## config.mk

```make
export PLATFORM = asap7
export DESIGN_NAME = timer_n
export DESIGN_NICKNAME = d
export VERILOG_FILES = /design/src/rtl/timer_pkg.sv /design/src/rtl/timer_prescaler.sv /design/src/rtl/timer_n.sv
export SDC_FILE = /design/constraint.sdc
export NUM_CORES = 1
export LEC_CHECK = 0
export BUFFER_PORTS_ARGS = -buffer_cell BUFx4_ASAP7_75t_R
export CORE_UTILIZATION = 55
export CORNER = BC
export CTS_BUF_LIST = BUFx4_ASAP7_75t_R BUFx8_ASAP7_75t_R
export DETAILED_ROUTE_END_ITERATION = 10
export GPL_ROUTABILITY_DRIVEN = 0
export GPL_TIMING_DRIVEN = 0
export PLACE_DENSITY = 0.82
export SETUP_SLACK_MARGIN = 20.0
export SYNTH_ARGS = -nofsm -noshare
export SYNTH_HDL_FRONTEND = slang
export SYNTH_SLANG_ARGS = --single-unit
```

## constraint.sdc

```tcl
# times in ps, capacitances in fF
create_clock -name clk -period 200 [get_ports clk]
set_clock_uncertainty 15 [all_clocks]
set_input_delay 20 -clock clk [delete_from_list [all_inputs] [get_ports clk]]
set_output_delay 20 -clock clk [all_outputs]
set_load 2 [all_outputs]
```

## src/rtl/timer_pkg.sv

```systemverilog
// timer_pkg: shared state type and sizing helper for the down-counting timer
package timer_pkg;

    typedef enum logic [1:0] {IDLE, RUN, PAUSED, DONE} timer_state_e;

    // Prescaler counter width; a divide-by-1 still gets a one-bit register
    function automatic int presc_w(int p);
        return (p > 1) ? $clog2(p) : 1;
    endfunction

endpackage

```

## src/rtl/timer_prescaler.sv

```systemverilog
// timer_prescaler: divides RUN cycles into decrement ticks, one every PRESCALE enabled cycles
module timer_prescaler
    import timer_pkg::*;
#(
    parameter int PRESCALE = 1
) (
    input  logic clk,
    input  logic rst_n,
    input  logic en,
    input  logic clr,
    output logic tick
);

    localparam int W = presc_w(PRESCALE);
    localparam logic [W-1:0] LAST = W'(PRESCALE - 1);

    logic [W-1:0] cnt_q, cnt_d;

    // With PRESCALE=1 the counter never leaves 0, so tick follows en directly
    assign tick = en && (cnt_q == LAST);

    // Next phase: clear wins, otherwise advance while enabled and wrap on tick
    always_comb begin
        cnt_d = clr ? '0 : en ? (tick ? '0 : cnt_q + 1'b1) : cnt_q;
    end

    // Phase register
    always_ff @(posedge clk or negedge rst_n) begin
        if (!rst_n) cnt_q <= '0;
        else        cnt_q <= cnt_d;
    end

endmodule

```

## src/rtl/timer_n.sv

```systemverilog
// timer_n: loadable down-counting timer with pause, auto-reload, prescaler, tc pulse and sticky irq
module timer_n
    import timer_pkg::*;
#(
    parameter int N        = 8,
    parameter int PRESCALE = 1
) (
    input  logic         clk,
    input  logic         rst_n,
    input  logic         load,
    input  logic [N-1:0] load_val,
    input  logic         start,
    input  logic         stop,
    input  logic         auto_reload,
    input  logic         irq_clr,
    output logic [N-1:0] count,
    output logic         busy,
    output logic         done,
    output logic         tc,
    output logic         irq
);

    timer_state_e state_q, state_d;
    logic [N-1:0] count_q, count_d, reload_q, reload_d, eff;
    logic         tc_q, tc_d, irq_q, irq_d;
    logic         pre_en, pre_clr, tick, go;

    // Counting only happens in RUN on cycles with no load or stop
    assign pre_en = (state_q == RUN) && !stop && !load;

    timer_prescaler #(.PRESCALE(PRESCALE)) u_pre (
        .clk  (clk),
        .rst_n(rst_n),
        .en   (pre_en),
        .clr  (pre_clr),
        .tick (tick)
    );

    // Next state and datapath: load first, then stop, then start; decrement on tick
    always_comb begin
        eff      = load ? load_val : count_q;
        go       = start && (eff != '0);
        state_d  = state_q;
        count_d  = load ? load_val : count_q;
        reload_d = load ? load_val : reload_q;
        tc_d     = 1'b0;
        pre_clr  = load;
        if (state_q == RUN) begin
            if (load && load_val == '0) begin
                state_d = IDLE;
            end else if (stop) begin
                state_d = PAUSED;
            end else if (!load && tick) begin
                if (count_q > N'(1)) begin
                    count_d = count_q - 1'b1;
                end else if (count_q == N'(1)) begin
                    tc_d    = 1'b1;
                    count_d = auto_reload ? reload_q : '0;
                    state_d = auto_reload ? RUN : DONE;
                end
            end
        end else if (go) begin
            state_d = RUN;
            pre_clr = load || (state_q != PAUSED);
        end else if (load && state_q == DONE) begin
            state_d = IDLE;
        end
        irq_d = tc_d || (irq_q && !irq_clr);
    end

    // State, count, reload value, tc pulse and sticky irq registers
    always_ff @(posedge clk or negedge rst_n) begin
        if (!rst_n) begin
            state_q  <= IDLE;
            count_q  <= '0;
            reload_q <= '0;
            tc_q     <= 1'b0;
            irq_q    <= 1'b0;
        end else begin
            state_q  <= state_d;
            count_q  <= count_d;
            reload_q <= reload_d;
            tc_q     <= tc_d;
            irq_q    <= irq_d;
        end
    end

    assign count = count_q;
    assign busy  = (state_q == RUN);
    assign done  = (state_q == DONE);
    assign tc    = tc_q;
    assign irq   = irq_q;

endmodule

```

==> results.tsv, run 1 <==
metric	value	unit
status	finished clean	
grt_pass1_wl	755	µm
power.total	639	µW
ioPinCount	27	
clockBufferDepth	2	
grt.m4_usage	2.14	%
cp_slowest_cell	DFFASRHQNx1	
ant_nets	0	
synth_cells	146	
ys.flop_type	DFFASRHQNx1	
grt_pass1_vias	1660	
max_slew_margin	78.6	%
wl_per_cell	1.67	µm
cp.required	211	ps
layout_worst_path_cycle_share	93.4	%
reg2reg_setup_slack	13	ps
die_area	65.0	µm²
maxSlewViolCount	0	
first_pass_iters	4	
drive_gt1_share	45.7	%
synth_area_leader_cell	DFFASRHQNx1	
worstPathArrival	198	ps
peakVddDrop	6830	µV
cts_inserted_buffers	3	
synth_cell_types	39	
coreArea	35.6	µm²
die_height	8.06	µm
final-setup-viol-count	0	
port_buffers	26	
clkSinkCount	21	
stdcell_count	274	
fmax	5.35	GHz
critPathMaxFanout	8	
use_m2	20.4	%
tritoncts	built	
powerDensity	22200	mW/mm²
dp.cells	236	
grt_max_degree	22	
place.detailed.hpwl	329	µm
r2r-start	count[1]$_DFF_PN0_	
hold_violations	0	
rsz0062_at_grt	yes	
dr_total_vias	1790	
grt_use_m3	18.3	%
synth-seq-cells	21	
ys_seq_area_share	39.4	%
critPathTopFamily	simple AND/OR/NAND/NOR gates	
placementRows	22	
p_leak	14.7	nW
hold_class	primary input to async pin	
ys_async_sr_fraction	100	%
drt_iter0_markers	26	
vias_per_cell	6.53	
critical_path.cell_chain	AND3x4 -> AND5x1 -> AO31x2 -> AO22x2	
reg2reg_depth	4	
min_period	187	ps
netlist.area_leader.share	39.4	%
htreeDepth	1	
avgSynthCellArea	0.139	µm²
drt_wl_total	458	µm
busiest_layer	M2	
drv_cap	0	
final_util	80.9	%
yosysWarnings	1	
clockRootBuffer	BUFx4	
antennaDiodeCount	0	
path_buf_inv	0	
cp-start-kind	flip-flop	
die_width	8.06	µm
postLayoutCellArea	28.8	µm²
dpl_cell_area	25.2	µm²
area_growth	42.4	%
grt_usage	8.96	%
grt.overflow.total	0	
start_util	56.8	%
syn-cell-area	20.2	µm²
crit_path_end_kind	flip-flop	
r2r-end	count[6]$_DFF_PN0_	
criticalPathCategory	flip-flop to flip-flop	
fin_setup_tns	0	ps
clkTransAtPathRegs	17	ps
tightestPinTransition	68.5	ps
nets	246	
insertion_delay	40	ps
yosys-top-cells-area	DFFASRHQNx1 39%, OA21x2 5.0%, INVx1 4.8%	
cp_slowest_stage_delay	59	ps
drcViolationCount	0	
## Yosys cell counts, types with 2 or more instances
cell type     n
AND2x2        2
AND3x1        7
AND4x1        2
AND5x1        7
AO21x1        7
AO22x1        2
AO32x1        4
BUFx2         3
BUFx6f        2
DFFASRHQNx1  21
INVx1        22
NAND2x1       9
NOR2x1        2
OA21x2       10
OAI21x1       7
OR2x2         5
OR3x1         6
OR4x1         2
OR5x1         4
XNOR2x2       3
## worst min-delay path, stage by stage
cell	delay, ps
BUFx2	10
BUFx4	16
BUFx2	33
## sequential cells by signal (all words and copies together) (netlist names)
register     flops
reload_q         8
count            8
u_pre.cnt_q      1
state_q          2
tc               1
irq              1
## final cells by class
type	instances	area, µm²
plain buffers	7	0.744
clock buffers	4	0.408
fillers	157	6.81
inverters	23	1.04
multi-input cells	94	11.0
flip-flops and latches	21	7.96
well taps	44	1.28
tie cells	21	0.919
repair buffers	60	5.47
## timing repair
item	4_1_cts	5_1_grt
setup buffers	15	4
gates resized for setup	4	2
hold buffers	15	0
setup endpoints to repair	12	14
hold endpoints to repair	32	0
pin swaps	11	10
## power breakdown
group | switching, mW | total (mW) | leakage [nW] | internal, mW
Combinational | 0.156 | 0.352 | 12.0 | 0.196
Clock | 0.0488 | 0.0967 | 0.304 | 0.0479
Sequential | 0.0254 | 0.191 | 2.43 | 0.165
## through the flow
step | hold slack (ps) | worst slack, ps
after floorplan | -11.9 | 15.7
after global routing | 0.734 | 10.5
after global placement | 14.1 | 11.7
after CTS | 0.000597 | 11.9
after detailed placement | 14.1 | 10.7
final | 0.134 | 13.2
## worst max path at each step
stage | startpoint | to | slack (ps) | cells after the start
after detailed placement | count[5]$_DFF_PN0_ | count[6]$_DFF_PN0_ | 11 | 5
final | count[1]$_DFF_PN0_ | count[6]$_DFF_PN0_ | 13 | 4
after CTS | count[5]$_DFF_PN0_ | count[6]$_DFF_PN0_ | 12 | 5
after global routing | count[4]$_DFF_PN0_ | count[0]$_DFF_PN0_ | 11 | 5
after floorplan | count[5]$_DFF_PN0_ | count[6]$_DFF_PN0_ | 16 | 5
after global placement | count[5]$_DFF_PN0_ | count[6]$_DFF_PN0_ | 12 | 5
## cells in the final DEF (no fill, tap or decap), drive strengths merged, types with 4 or more instances in the layout
master     count
AO32           4
AND5           7
INV           23
OR2            5
OAI21          7
NAND2          9
OA21          10
OR3            6
OR5            4
AND3           7
DFFASRHQN     21
BUF           71
TIEHI         21
AO21           8
## cell families after synthesis
family	Yosys count	share of synthesized area [%]
compound gates	41	24.8
xor+xnor	3	2.38
buf+inv	30	8.58
flops	21	39.4
other cells	1	0.216
simple gates	50	24.7
## layer usage
layer	vias up	routed length (µm)
M1	672	-
M2	956	157
M3	144	231
M4	18	53
M5	0	15
M6	0	0
M7	-	0
Power figures use the tool's default switching activity.
==> inputs of run 2 (changes only) <==
Settings changed: PLACE_DENSITY 0.82 to 0.88, SLEW_MARGIN from default to 5.
==> results.tsv, run 2 (synthesis results as in run 1) <==
metric	value	unit	change
status	finished clean		
rsz0062_at_grt	yes		
nets	248		+0.81%
min_period	192	ps	+4.84 ps
fin_setup_tns	0	ps	unchanged
tritoncts	built		
worstPathArrival	203	ps	+5 ps
reg2reg_depth	4		unchanged
max_slew_margin	79.4	%	+0.77 points
final_cell_mix	30 x BUFx4, 21 x DFFASRHQNx1, 21 x TIEHIx1, 20 x INVx1, 19 x BUFx2		
final-setup-viol-count	0		unchanged
p_leak	15.0	nW	+2.4%
first_pass_iters	3		-1
vias_per_cell	6.65		+1.8%
postLayoutCellArea	29.0	µm²	+0.61%
antennaDiodeCount	0		unchanged
insertion_delay	39	ps	about the same
clockRootBuffer	BUFx4		
die_area	65.0	µm²	unchanged
drv_cap	0		unchanged
clockBufferDepth	2		unchanged
htreeDepth	1		unchanged
dr_total_vias	1835		+2.5%
critPathMaxFanout	8		unchanged
grt_pass1_vias	1726		+4.0%
placementRows	22		unchanged
grt.overflow.total	0		unchanged
power.total	650	µW	+1.7%
grt_usage	9.60	%	+0.64 points
drt_iter0_markers	41		+58%
cts_inserted_buffers	3		unchanged
powerDensity	22400	mW/mm²	+1.1%
dp.cells	236		unchanged
stdcell_count	276		+0.73%
cp.required	211	ps	about the same
coreArea	35.6	µm²	unchanged
ioPinCount	27		unchanged
crit_start	count[1]$_DFF_PN0_		
drive_gt1_share	47.0	%	+1.3 points
tightestPinTransition	66.0	ps	-2.46 ps
peakVddDrop	6980	µV	+2.2%
clkTransAtPathRegs	17	ps	about the same
place.detailed.hpwl	328	µm	-0.21%
die_height	8.06	µm	unchanged
hold_violations	0		unchanged
area_growth	43.3	%	
die_width	8.06	µm	unchanged
reg2reg_setup_slack	8	ps	-5 ps
dpl_cell_area	25.2	µm²	unchanged
final_util	81.4	%	+0.49 points
wl_per_cell	1.84	µm	+10%
fmax	5.22	GHz	-2.5%
drt_wl_total	509	µm	+11%
cp-start-kind	flip-flop		
grt_max_degree	22		unchanged
final_common_cell	BUFx4		
start_util	56.8	%	unchanged
ant_nets	0		unchanged
layout_worst_path_cycle_share	95.8	%	+2.4 points
clkSinkCount	21		unchanged
crit_path_end_kind	flip-flop		
grt_pass1_wl	805	µm	+6.6%
port_buffers	26		unchanged
drcViolationCount	0		unchanged
hold_class	primary input to async pin		
maxSlewViolCount	0		unchanged
criticalPathCategory	flip-flop to flip-flop		
r2r-start	count[1]$_DFF_PN0_		
==> run 2: changes by cell type in the layout (fill, tap and decap cells not counted), sizes merged <==
cell | before | now
BUF | 71 | 73
==> run 2: power breakdown <==
part           switching [mW]  internal, mW
clock                  0.0477        0.0479
combinational           0.161         0.201
sequential             0.0270         0.165
total                   0.236         0.414
==> run 2: cell type report <==
| type | instances | area [µm²] |
|---|---|---|
| inverter | 23 | 1.05 |
| tie | 21 | 0.919 |
| tap | 44 | 1.28 |
| sequential | 21 | 7.96 |
| clock buffer | 4 | 0.408 |
| timing repair buffer | 62 | 5.74 |
| fill | 135 | 6.63 |
| buffer | 7 | 0.744 |
| multi-input combinational | 94 | 10.9 |
==> run 2: metrics by stage <==
| stage | hold WS, ps | setup WS (ps) |
|---|---|---|
| final | 0.0651 | 8.38 |
| after global routing | 0.388 | 7.60 |
| after CTS | 0.153 | 11.6 |
| after detailed placement | 14.1 | 9.80 |
| after global placement | 14.1 | 11.6 |
| after floorplan | -11.9 | 15.7 |
==> run 2: worst paths after layout <==
| check | to |
|---|---|
| worst max-delay path | count[6]$_DFF_PN0_ |
| min in group clk | reload_q[5]$_DFFE_PN0P_ |
| worst min-delay path | count[6]$_DFF_PN0_ |
| worst max register to register | count[6]$_DFF_PN0_ |
| max in group asynchronous | reload_q[5]$_DFFE_PN0P_ |
| worst min register to register | reload_q[4]$_DFFE_PN0P_ |
==> run 2: worst max-delay path, cell delays in order (launching register included) <==
cell         delay [ps]
DFFASRHQNx1          61
AND3x4               33
AND5x1               32
AO31x2               19
AO22x2               17
==> run 2: layer usage <==
metal / global-route usage (%) / part of all wire [%] / wire length [µm] / up-vias
M7: 0 / 0 / 0 / -
M6: 0 / 0 / 0 / 0
M5: 3.50 / 4.1 / 21 / 0
M4: 1.89 / 12 / 59 / 25
M3: 20.9 / 52 / 264 / 154
M2: 20.3 / 32 / 163 / 980
M1: - / - / - / 676
==> run 2: timing repair <==
action                                  CTS  global route
gates resized for setup                   4             5
hold buffers                             15             1
endpoints found under the setup margin   12            15
pin swaps                                13             5
setup buffers                            19             1
hold endpoints to repair                 32             1
==> inputs of run 3 (changes only) <==
Settings changed: CORE_ASPECT_RATIO from default to 1.5.
==> results.tsv, run 3 (synthesis results as in run 1) <==
metric	value	unit	change
power_frac_seq	30.0	%	+0.4 points
wl_per_cell	1.73	µm	-6.3%
nets	242		-2.4%
pre_cts_ws	8.50	ps	-1.29 ps
clkSinkCount	21		unchanged
final_cell_mix	30 x BUFx4, 22 x INVx1, 21 x DFFASRHQNx1, 21 x TIEHIx1, 18 x BUFx2		
final_common_cell	BUFx4		
clockRootBuffer	BUFx4		
drcViolationCount	0		unchanged
p_switching	228	µW	-3.2%
die_width	6.95	µm	-14%
power.total	630	µW	-3.0%
status	finished clean		
insertion_delay	39	ps	about the same
dp.cells	246		+4.2%
dr_total_vias	1803		-1.7%
pwr-share-clk	15.2	%	+0.5 points
maxSlewViolCount	0		unchanged
hold_violations	0		unchanged
ioPinCount	27		unchanged
comb_power_share	54.8	%	-0.9 points
grt_pass1_wl	776	µm	-3.6%
drt_iter0_markers	71		+73%
worst_slack	9.83	ps	+1.45 ps
grt_usage	9.27	%	-0.34 points
crit_path_end_kind	flip-flop		
area_growth	41.4	%	
netSwitchingFraction	36.2	%	-0.066 points
clkTransAtPathRegs	17	ps	about the same
port_buffers	26		unchanged
start_util	56.4	%	-0.35 points
grt_pass1_vias	1637		-5.2%
tightestPinTransition	71.8	ps	+5.76 ps
die_area	65.5	µm²	+0.76%
cts_inserted_buffers	3		unchanged
peakVddDrop	11600	µV	+66%
final-setup-viol-count	0		unchanged
layout_worst_path_cycle_share	95.1	%	-0.72 points
drt_wl_total	484	µm	-4.9%
min_period	190	ps	-1.45 ps
criticalPathCategory	flip-flop to flip-flop		
hold_class	primary input to flip-flop		
drive_gt1_share	43.8	%	-3.2 points
drv_cap	0		unchanged
clockBufferDepth	2		unchanged
ant_nets	0		unchanged
die_height	9.43	µm	+17%
cp-start-kind	flip-flop		
fmax	5.26	GHz	+0.76%
antennaDiodeCount	0		unchanged
powerDensity	22000	mW/mm²	-1.7%
cp.required	211	ps	about the same
rsz0062_at_grt	yes		
placementRows	27		+23%
place.detailed.hpwl	360	µm	+9.7%
first_pass_iters	4		+1
grt.overflow.total	0		unchanged
tritoncts	built		
final_util	79.8	%	-1.6 points
critPathMaxFanout	8		unchanged
stdcell_count	280		+1.4%
coreArea	35.8	µm²	+0.61%
htreeDepth	1		unchanged
vias_per_cell	6.44		-3.1%
p_int	402	µW	-2.9%
fin_setup_tns	0	ps	unchanged
grt_max_degree	22		unchanged
max_slew_margin	77.6	%	-1.8 points
p_leak	14.3	nW	-4.6%
worstPathArrival	201	ps	-2 ps
-- run 3: changes by cell type in the layout (fill, tap and decap cells not counted), sizes merged --
cell and delta:
BUF -6
-- run 3: final timing paths --
path	startpoint	endpoint	slack (ps)	cells past startpoint
worst max-delay path	count[5]$_DFF_PN0_	count[6]$_DFF_PN0_	10	5
worst min register to register	reload_q[4]$_DFFE_PN0P_	reload_q[4]$_DFFE_PN0P_	24	1
worst max register to register	count[5]$_DFF_PN0_	count[6]$_DFF_PN0_	10	5
worst min-delay path	load_val[4]	reload_q[4]$_DFFE_PN0P_	0.6	4
min in group asynchronous	rst_n	irq$_DFF_PN0_	10	4
max in group asynchronous	rst_n	reload_q[6]$_DFFE_PN0P_	140	4
-- run 3: layer usage --
layer | global-route usage [%] | wire [µm]
M7 | 0 | 0
M6 | 0 | 0
M5 | 3.39 | 20
M4 | 2.14 | 45
M3 | 20.5 | 262
M2 | 18.7 | 155
-- run 3: timing repair --
item / 4_1_cts / 5_1_grt
pin swaps: 9 / 4
gates cloned: 0 / 0
endpoints found under the hold margin: 32 / 4
setup buffers: 10 / 5
hold buffers: 14 / 1
setup endpoints to repair: 13 / 10
resized for setup: 3 / 0
-- run 3: layout make-up --
| cell class | count | area, µm² |
|---|---|---|
| clock buffers | 4 | 0.408 |
| well taps | 54 | 1.57 |
| inverters | 23 | 1.02 |
| fillers | 163 | 7.23 |
| multi-input cells | 94 | 10.8 |
| tie cells | 21 | 0.919 |
| repair buffers | 56 | 5.18 |
| plain buffers | 7 | 0.744 |
| flip-flops and latches | 21 | 7.96 |
-- run 3: power groups by stage --
stage               sequential [mW]  combinational, mW  clock (mW)
CTS                           0.190              0.329      0.0962
global route                  0.190              0.356       0.100
global placement              0.202              0.270           0
detailed placement            0.203              0.276           0
floorplan                     0.198              0.204           0
finish                        0.189              0.346      0.0959
-- run 3: worst max-delay path: stages (launching register included) --
cell,delay (ps)
DFFASRHQNx1,44
BUFx6f,15
AND4x2,35
AND5x1,32
AO31x2,19
AO22x2,16
-- run 3: through the flow --
stage                     area (µm²)  hold WS, ps
after floorplan                 21.2        -11.9
after global placement          25.4         14.1
after detailed placement        25.4         14.0
after CTS                       28.1        0.465
after global routing            28.6        0.949
final                           28.6        0.575
